**config.mk**
```make
export PLATFORM = ihp-sg13g2
export DESIGN_NAME = quad_decoder
export DESIGN_NICKNAME = d
export VERILOG_FILES = /design/src/rtl/quad_decoder.sv
export SDC_FILE = /design/constraint.sdc
export NUM_CORES = 1
export LEC_CHECK = 0
export ABC_AREA = 1
export BUFFER_PORTS_ARGS = -buffer_cell sg13g2_buf_2
export CAP_MARGIN = 20
export CORE_AREA = 20 20 83 86
export DETAILED_ROUTE_END_ITERATION = 6
export DIE_AREA = 0 0 103 106
export HOLD_SLACK_MARGIN = 0.12
export PLACE_DENSITY = 0.71
export SLEW_MARGIN = 10
export SYNTH_ARGS = -nofsm -noshare
export SYNTH_HDL_FRONTEND = slang
export SYNTH_SLANG_ARGS = --single-unit
```
**constraint.sdc**
```tcl
create_clock -name clk -period 0.81 [get_ports clk]
set_input_delay 0.081 -clock clk [delete_from_list [all_inputs] [get_ports clk]]
set_output_delay 0.081 -clock clk [all_outputs]
set_load 0.05 [all_outputs]
```
**src/rtl/quad_decoder.sv**
```systemverilog
// rtl/quad_decoder.sv - quadrature encoder front end: sync, optional QDEC_FILTER_EN stability filter, step/dir/zero/err decode
module quad_decoder #(
  parameter int SYNC_STAGES = 2,
  parameter int FILTER_LEN  = 4,
  parameter int ERR_W       = 8
) (
  input  logic             clk,
  input  logic             reset_n,
  input  logic             qa,
  input  logic             qb,
  input  logic             qi,
  output logic             step,
  output logic             dir,
  output logic             zero,
  output logic             err,
  output logic [ERR_W-1:0] err_cnt
);

  logic [SYNC_STAGES-1:0] sync_a, sync_b, sync_i;
  logic [2:0]             raw;    // {a, b, index} after synchronisation
  logic [2:0]             lines;  // {a, b, index} as seen by the decoder

  // Synchroniser chains for the three asynchronous pins
  always_ff @(posedge clk or negedge reset_n) begin
    if (!reset_n) begin
      sync_a <= '0;
      sync_b <= '0;
      sync_i <= '0;
    end else begin
      sync_a <= {sync_a[SYNC_STAGES-2:0], qa};
      sync_b <= {sync_b[SYNC_STAGES-2:0], qb};
      sync_i <= {sync_i[SYNC_STAGES-2:0], qi};
    end
  end

  assign raw = {sync_a[SYNC_STAGES-1], sync_b[SYNC_STAGES-1], sync_i[SYNC_STAGES-1]};

`ifdef QDEC_FILTER_EN
  localparam int FCW = $clog2(FILTER_LEN + 1);
  // The filtered lines start at 0, so INIT must also wait out the filter
  localparam int INIT_WAIT = SYNC_STAGES + FILTER_LEN;

  logic [2:0]     filt;
  logic [FCW-1:0] fcnt [3];

  // Per-line stability filter: follow raw only after FILTER_LEN differing cycles
  always_ff @(posedge clk or negedge reset_n) begin
    if (!reset_n) begin
      filt <= '0;
      for (int n = 0; n < 3; n++) fcnt[n] <= '0;
    end else begin
      for (int n = 0; n < 3; n++) begin
        if (raw[n] != filt[n]) begin
          if (fcnt[n] == FCW'(FILTER_LEN - 1)) begin
            filt[n] <= raw[n];
            fcnt[n] <= '0;
          end else begin
            fcnt[n] <= fcnt[n] + FCW'(1);
          end
        end else begin
          fcnt[n] <= '0;
        end
      end
    end
  end

  assign lines = filt;
`else
  // FILTER_LEN has no effect without the filter
  localparam int INIT_WAIT = SYNC_STAGES + 0 * FILTER_LEN;

  assign lines = raw;
`endif

  localparam int ICW = $clog2(INIT_WAIT + 1);

  typedef enum logic {S_INIT, S_TRACK} state_t;

  state_t         state, state_nxt;
  logic [ICW-1:0] init_cnt;
  logic [1:0]     prev, cur;
  logic           si_prev;
  logic           step_d, dir_d, zero_d, err_d, fwd;
  logic [ERR_W-1:0] cnt_d;

  assign cur = lines[2:1];
  // Forward order 00->01->11->10->00: the next forward state is {prev[0], ~prev[1]}
  assign fwd = (cur == {prev[0], ~prev[1]});

  // State register; prev and si_prev follow the lines every cycle so the
  // value captured on the INIT->TRACK transition reflects the pins at release
  always_ff @(posedge clk or negedge reset_n) begin
    if (!reset_n) begin
      state    <= S_INIT;
      init_cnt <= '0;
      prev     <= '0;
      si_prev  <= 1'b0;
    end else begin
      state   <= state_nxt;
      prev    <= cur;
      si_prev <= lines[0];
      if (state == S_INIT) init_cnt <= init_cnt + ICW'(1);
    end
  end

  // INIT lasts until the synchroniser (and filter) hold real pin values
  always_comb begin
    state_nxt = state;
    if (state == S_INIT && init_cnt == ICW'(INIT_WAIT)) state_nxt = S_TRACK;
  end

  // Decode the phase change and index edge into next-cycle pulses
  always_comb begin
    step_d = 1'b0;
    err_d  = 1'b0;
    zero_d = 1'b0;
    dir_d  = dir;
    cnt_d  = err_cnt;
    if (state == S_TRACK) begin
      zero_d = lines[0] & ~si_prev;
      case (prev ^ cur)
        2'b01, 2'b10: begin
          step_d = 1'b1;
          dir_d  = fwd;
        end
        2'b11: begin
          err_d = 1'b1;
          if (err_cnt != {ERR_W{1'b1}}) cnt_d = err_cnt + ERR_W'(1);
        end
        default: ;
      endcase
    end
  end

  // Registered outputs
  always_ff @(posedge clk or negedge reset_n) begin
    if (!reset_n) begin
      step    <= 1'b0;
      dir     <= 1'b1;
      zero    <= 1'b0;
      err     <= 1'b0;
      err_cnt <= '0;
    end else begin
      step    <= step_d;
      dir     <= dir_d;
      zero    <= zero_d;
      err     <= err_d;
      err_cnt <= cnt_d;
    end
  end

endmodule

```
After elaboration in Yosys (flattened, before gate mapping)
Index checks and enable logic that the tools add are counted.

storage, ports and cells
  flip-flop bits (word level) = 24
  bits of input ports = 5
  output and inout bits = 12

cells by class
  add/sub/neg operators = 2
  equal/unequal tests = 6
  multiplexer cells = 5
  bitwise operators = 5
  reductions and logical operators = 4

operators with widths
  cell                   number
  $add A8 B1 Y8 const B  1
  $ne A8 B8 Y1 const B   1
  $eq A2 B2 Y1 const B   3
  $mux W1                5
  $not A1 Y1             3
  $reduce_and A3 Y1      1
  $add A2 B1 Y2 const B  1
  $eq A2 B1 Y1 const B   1
  $eq A2 B2 Y1           1
  $reduce_and A2 Y1      1
  $reduce_or A2 Y1       1
  $xor A2 B2 Y2          1
  $and A1 B1 Y1          1
  $logic_and A1 B1 Y1    1

Longest topological paths before layout
Gate-level depths: netlist of the first run.

  word-level depth = 5
  gate-level depth with buffers = 7
  gate-level depth less buffers = 7

Least setup slack after synthesis of the first run
Ideal clock, no wire load.

  path kind = register -> register
  start point = reg err_cnt[0]
  end point = reg err_cnt[4]
  arrival = 0.969 ns
  slack = -0.276 ns
  stages on the path, launching flop included = 8
  path buffers = 1
  clock period less this slack = 1.086 ns
  cell sequence = dfrbpq_1 nand2_2 nor3_2 nand4_1 buf_4 nand2_2 nand2_1 nand2_1

on the way
  longest elaborated chain between the ends = 2
  elaborated cells on any way between the ends = 3

RTL lines
  what                                                   RTL line  source
  from (decl)                                            16        output logic [ERR_W-1:0] err_cnt
  from (signal assigned)                                 148       err_cnt <= cnt_d;
  branches (longest 2 deep; another with $add A8 B1 Y8)  -

Several ways; the timed one is not identified.
A chain may end at the register's enable or synchronous reset.

Worst setup path in the final report of the first run
  start point = reg err_cnt[0]
  end point = reg err_cnt[5]

Same word-level chain as after synthesis.

==> results of run 1 <==
==> where the power goes <==
part | total (mW) | internal [mW] | switching (mW)
Sequential | 1.82 | 1.76 | 0.0565
Combinational | 0.709 | 0.278 | 0.431
Clock | 0.394 | 0.165 | 0.230
Total | 2.92 | 2.21 | 0.717
==> stage by stage <==
stage / utilization [%] / std cells / worst slack (ns) / setup TNS [ns] / instance area, um^2
2_1_floorplan: - / 90 / -0.169 / -1.15 / 1770
3_3_place_gp: 54.8 / 126 / -0.0385 / -0.156 / 2070
3_5_place_dp: 54.8 / 126 / -0.0767 / -0.526 / 2070
4_1_cts: 58.9 / 140 / -0.0993 / -0.663 / 2220
5_1_grt: 59.6 / 141 / -0.195 / -1.38 / 2250
6_report: 59.6 / 141 / -0.113 / -0.671 / 2250
==> final cells by class <==
cell class                 instances  area, um^2
fill                             190        1520
sequential                        24        1180
multi-input combinational         52         495
timing repair buffer              44         423
inverter                          13        79.8
clock buffer                       8        67.1
==> registers in the layout (all words and copies together) (netlist names), 2 cells and up <==
register,flops
err_cnt,8
sync_b,2
init_cnt,2
sync_a,2
sync_i,2
prev,2
==> timing repair <==
item | CTS | global route
setup endpoints to repair | 8 | 11
gates resized for setup | 2 | 4
pin swaps | 1 | 1
hold buffers | 4 | 0
endpoints found under the hold margin | 7 | 0
setup buffers | 2 | 1
==> worst max-delay path: cells and delay by family, from the launching register on <==
| family | cells | cell delay (ns) |
|---|---|---|
| AND/OR/NAND/NOR | 7 | 0.50 |
| buffers and inverters | 1 | 0.11 |
| flip-flops | 1 | 0.21 |
==> logic make-up (layout without fill, tap and decap cells) <==
group / Yosys count / after routing
xor+xnor: 7 / 7
simple gates: 37 / 37
flops: 24 / 24
buf+inv: 14 / 65
compound gates: 8 / 8
==> synth_stat cells, drive strengths merged <==
cell type | instances | share of area (%)
a21oi | 5 | 2.6
buf | 1 | 0.82
dfrbpq | 24 | 67
inv | 13 | 4.4
nand2 | 17 | 7.4
nand2b | 1 | 0.52
nand3 | 8 | 4.1
nand4 | 2 | 1.2
nor2 | 3 | 1.2
nor2b | 1 | 0.52
nor3 | 4 | 2.5
o21ai | 3 | 1.5
or2 | 1 | 0.52
xnor2 | 3 | 2.5
xor2 | 4 | 3.3
==> per-layer routing <==
metal   wire (um)  GRT usage, %  share of wire [%]
Metal2       1310          8.97                 53
Metal3       1070          5.17                 43
Metal4         88             0                3.6
Metal5          0             0                  0
==> worst max-delay path by stage <==
stage	start	end	slack, ns	cells after the start
finish	err_cnt[0]$_DFFE_PN0P_	err_cnt[5]$_DFFE_PN0P_	-0.11	8
global route	err_cnt[0]$_DFFE_PN0P_	err_cnt[2]$_DFFE_PN0P_	-0.20	7
CTS	err_cnt[0]$_DFFE_PN0P_	err_cnt[3]$_DFFE_PN0P_	-0.1	7
detailed placement	err_cnt[2]$_DFFE_PN0P_	err_cnt[3]$_DFFE_PN0P_	-0.08	7
global placement	err_cnt[2]$_DFFE_PN0P_	err_cnt[5]$_DFFE_PN0P_	-0.04	8
floorplan	err_cnt[0]$_DFFE_PN0P_	err_cnt[4]$_DFFE_PN0P_	-0.17	7
==> layout by cell type (no fill, tap or decap), drive strengths merged, types with 4 or more instances in the layout <==
cell,instances
buf,48
dfrbpq,24
nand2,17
inv,13
nand3,8
a21oi,5
xor2,4
dlygate4sd3,4
nor3,4
==> flow_metrics.tcl, run 1 <==
set metrics [dict create \
    status "complete, but fails checks" \
    violations "setup timing" \
    reg2reg_from "err_cnt[0]$_DFFE_PN0P_" \
    num_vias 724 \
    holdPathEnd "sync_i[1]$_DFF_PN0_" \
    synth_warnings 1 \
    cts.path.max_buffers 2 \
    gr-usage-all-layers_pct 3.39 \
    synth_xor_area_share_pct 5.77 \
    setup_viol 8 \
    total_power_mw 2.92 \
    min_from "sync_i[0]$_DFF_PN0_" \
    hold_viol_final 0 \
    rows 16 \
    area_growth_pct 27.8 \
    nWellTaps 0 \
    chipWidth_um 103 \
    drive_above_1_share_pct 26.2 \
    syn_avg_cell_area_um2 19.6 \
    synth_comb_area_leader "simple AND/OR/NAND/NOR gates" \
    crit_arrival_ns 1.01 \
    slowest_stage "dfrbpq_2" \
    cp.required_ns 0.90 \
    finalCritPeriodShare_pct 114 \
    grt_pass1_vias 722 \
    post_synth_mux_area_share_pct 0 \
    first_pass_iters 4 \
    io_pins 17 \
    timing.hold.ws_ns 0.202 \
    portBuffers 16 \
    viasPerCell 5.13 \
    skew_ns 0.000224 \
    yosys_register_bits 24 \
    antenna_left 0 \
    hold_depth 0 \
    wl_per_cell_um 17.5 \
    start_kind "flip-flop" \
    relSlewSlack_pct 93.6 \
    clkTransAtPathRegs_ns 0.07 \
    worst_pin_slew_ns 0.160 \
    drt-total-wl_mm 2.46 \
    cts.sinks 24 \
    die_h_um 106 \
    r2r_end "err_cnt[5]$_DFFE_PN0P_" \
    diodes 0 \
    ys_seq_area_share_pct 66.8 \
    r2r_slack_ns -0.11 \
    syn_inst 90 \
    path_class "reg2reg" \
    maxCapViolations 0 \
    dp_hpwl_mm 1.87 \
    fin_ws_ns -0.113 \
    grt_pass1_wl_mm 4.00 \
    peakVddDrop_uv 11200 \
    crit_chain "nand2_2 -> nor3_2 -> buf_2 -> nand2_1 -> nor2_1 -> nand2_1 -> nand2_1 -> nand2_1" \
    finalCriticalPeriod_ns 0.923 \
    synth-simple-area-share_pct 18.0 \
    syn_area_um2 1760 \
    dieArea_um2 10900 \
    drv_fanout 0 \
    cp_max_fo 3 \
    powerDensity_nw_per_um2 1300 \
    power_leakage_nw 110 \
    cts_made_buffers 5 \
    cts.htree.levels 2 \
    grt_start_max_net_pins 9 \
    cts_tree "done" \
    rsz0062_at_grt "yes" \
    cts-root-buf "buf_2" \
    start_util_pct 46.6 \
    gp_congestion 0.493 \
    hold_class "reg2reg" \
    nets 145 \
    synth_cell_type_count 19 \
    crit_top_cell "nand2_1" \
    antenna_found_initial 0 \
    drc 0 \
    grt-ovfl-total 0 \
    ff2ff_path_depth 8 \
    clock_latency_ns 0.19 \
    fmax_mhz 1080 \
    slew_viol_final 0 \
    endpoint_kind "flip-flop" \
    core_um2 3770 \
    synth_compound_area_share_pct 4.12 \
    syn_nets 95 \
    slowest_delay_ns 0.21 \
    drt_iter0_markers 30 \
]
Note: power is estimated with default switching activity, not from simulation.
==> run 2, diff against run 1 <==
--- a/config.mk
+++ b/config.mk
@@ -13,6 +13,7 @@
 export DIE_AREA = 0 0 103 106
 export HOLD_SLACK_MARGIN = 0.12
 export PLACE_DENSITY = 0.71
+export SETUP_SLACK_MARGIN = 0.05
 export SLEW_MARGIN = 10
 export SYNTH_ARGS = -nofsm -noshare
 export SYNTH_HDL_FRONTEND = slang
==> flow_metrics.tcl, run 2 (synthesis gave the netlist of run 1 again) <==
set metrics [dict create \
    finalCritPeriodShare_pct 114 \
    path_class "reg2reg" \
    cts_tree "done" \
    diodes 0 \
    grt_pass1_vias 722 \
    finalCriticalPeriod_ns 0.926 \
    nets 144 \
    rows 16 \
    gr-usage-all-layers_pct 3.39 \
    clock_latency_ns 0.19 \
    rsz0062_at_grt "yes" \
    grt_pass1_wl_mm 4.00 \
    fmax_mhz 1080 \
    maxCapViolations 0 \
    die_h_um 106 \
    r2r_end "err_cnt[5]$_DFFE_PN0P_" \
    antenna_found_initial 0 \
    fin_tns_setup_ns -0.654 \
    drc 0 \
    switching_power_mw 0.724 \
    powerDensity_nw_per_um2 1300 \
    worstSetupStartpoint "err_cnt[0]$_DFFE_PN0P_" \
    start_util_pct 46.6 \
    status "complete, but fails checks" \
    fin_ws_ns -0.116 \
    final_cell_mix "buf_1, buf_2, dfrbpq_1" \
    cts.htree.levels 2 \
    drt_iter0_markers 36 \
    viasPerCell 5.09 \
    post-place-ws_ns -0.0767 \
    p_int_mw 2.26 \
    worst_pin_slew_ns 0.161 \
    ff2ff_path_depth 8 \
    layout_commonest_cell "buf_1" \
    setup_viol 8 \
    gp_congestion 0.493 \
    dieArea_um2 10900 \
    largest-register "err_cnt" \
    skew_ns 0.000438 \
    wl_per_cell_um 18.0 \
    portBuffers 16 \
    crit_arrival_ns 1.01 \
    core_um2 3770 \
    pwr-share-comb_pct 25.8 \
    chipWidth_um 103 \
    p_sw_share_pct 24.2 \
    cp_max_fo 3 \
    cts_made_buffers 5 \
    slew_viol_final 0 \
    num_vias 713 \
    r2r_slack_ns -0.12 \
    fin_cells 140 \
    peakVddDrop_uv 19100 \
    cts.path.max_buffers 2 \
    cts.sinks 24 \
    antenna_left 0 \
    clkTransAtPathRegs_ns 0.07 \
    hold_viol_final 0 \
    multi_input_area_um2 503 \
    endpoint "err_cnt[5]$_DFFE_PN0P_" \
    violations "setup timing" \
    grt_start_max_net_pins 9 \
    grt-ovfl-total 0 \
    register_area_um2 1190 \
    area_growth_pct 30.3 \
    reg2reg_from "err_cnt[0]$_DFFE_PN0P_" \
    power_frac_clock_pct 13.2 \
    largest_reg_flops 8 \
    hold_class "reg2reg" \
    power_leakage_nw 108 \
    start_kind "flip-flop" \
    dp_cells 126 \
    cp.required_ns 0.90 \
    nWellTaps 0 \
    first_pass_iters 4 \
    drive_above_1_share_pct 28.6 \
    relSlewSlack_pct 93.6 \
    drt-total-wl_mm 2.52 \
    num-fill-cells 191 \
    endpoint_kind "flip-flop" \
    sequentialPowerShare_pct 61.0 \
    dp_hpwl_mm 1.87 \
    io_pins 17 \
    cts-root-buf "buf_2" \
    drv_fanout 0 \
]
## run 2: area by class of cell
type,count,area share (%)
inverters,13,3.48
flip-flops and latches,24,51.7
repair buffers,43,19.9
multi-input cells,52,21.9
clock buffers,8,2.93
## run 2: power groups by stage
stage / logic [mW] / registers (mW) / clock network (mW)
6_report: 0.771 / 1.82 / 0.393
5_1_grt: 0.827 / 1.83 / 0.454
4_1_cts: 0.699 / 1.82 / 0.409
3_5_place_dp: 0.649 / 1.84 / 0
3_3_place_gp: 0.644 / 1.84 / 0
2_1_floorplan: 0.201 / 2.05 / 0
## run 2: critical path: stages (launching register included)
cell and delay (ns):
dfrbpq_2 0.21, nand2_2 0.06, nor3_2 0.10, buf_2 0.11, nand2_1 0.08, nor2_1 0.11
nand2_1 0.07, nand2_1 0.04, nand2_1 0.04
## run 2: worst min path at each step
stage,startpoint,endpoint,cells past startpoint
after floorplan,qa,sync_a[0]$_DFF_PN0_,0
after global placement,qa,sync_a[0]$_DFF_PN0_,1
after detailed placement,qb,sync_b[0]$_DFF_PN0_,1
after CTS,sync_i[0]$_DFF_PN0_,sync_i[1]$_DFF_PN0_,0
after global routing,sync_i[0]$_DFF_PN0_,sync_i[1]$_DFF_PN0_,0
final,sync_i[0]$_DFF_PN0_,sync_i[1]$_DFF_PN0_,0
## run 2: routing by layer
metal / track usage [%] / vias to the layer above / routed length, um
Metal5: 0 / - / 0
Metal3: 5.17 / 20 / 1060
Metal2: 8.97 / 291 / 1400
Metal4: 0 / 0 / 57
Metal1: - / 402 / -
## run 2: repair_timing
| action | 4_1_cts | 5_1_grt |
|---|---|---|
| pin swaps | 1 | 1 |
| endpoints found under the hold margin | 7 | 0 |
| cloned | 0 | 0 |
| setup endpoints to repair | 10 | 16 |
| setup buffers | 2 | 1 |
| gates resized for setup | 3 | 12 |
| hold buffers | 4 | 0 |
## run 2: metrics by stage
stage | area (um^2) | hold WS [ns] | total power, mW | utilization [%]
floorplan | 1770 | 0.113 | 2.26 | -
global placement | 2070 | 0.172 | 2.48 | 54.8
detailed placement | 2070 | 0.172 | 2.49 | 54.8
CTS | 2230 | 0.204 | 2.93 | 59.0
global route | 2290 | 0.215 | 3.11 | 60.8
finish | 2290 | 0.202 | 2.99 | 60.8
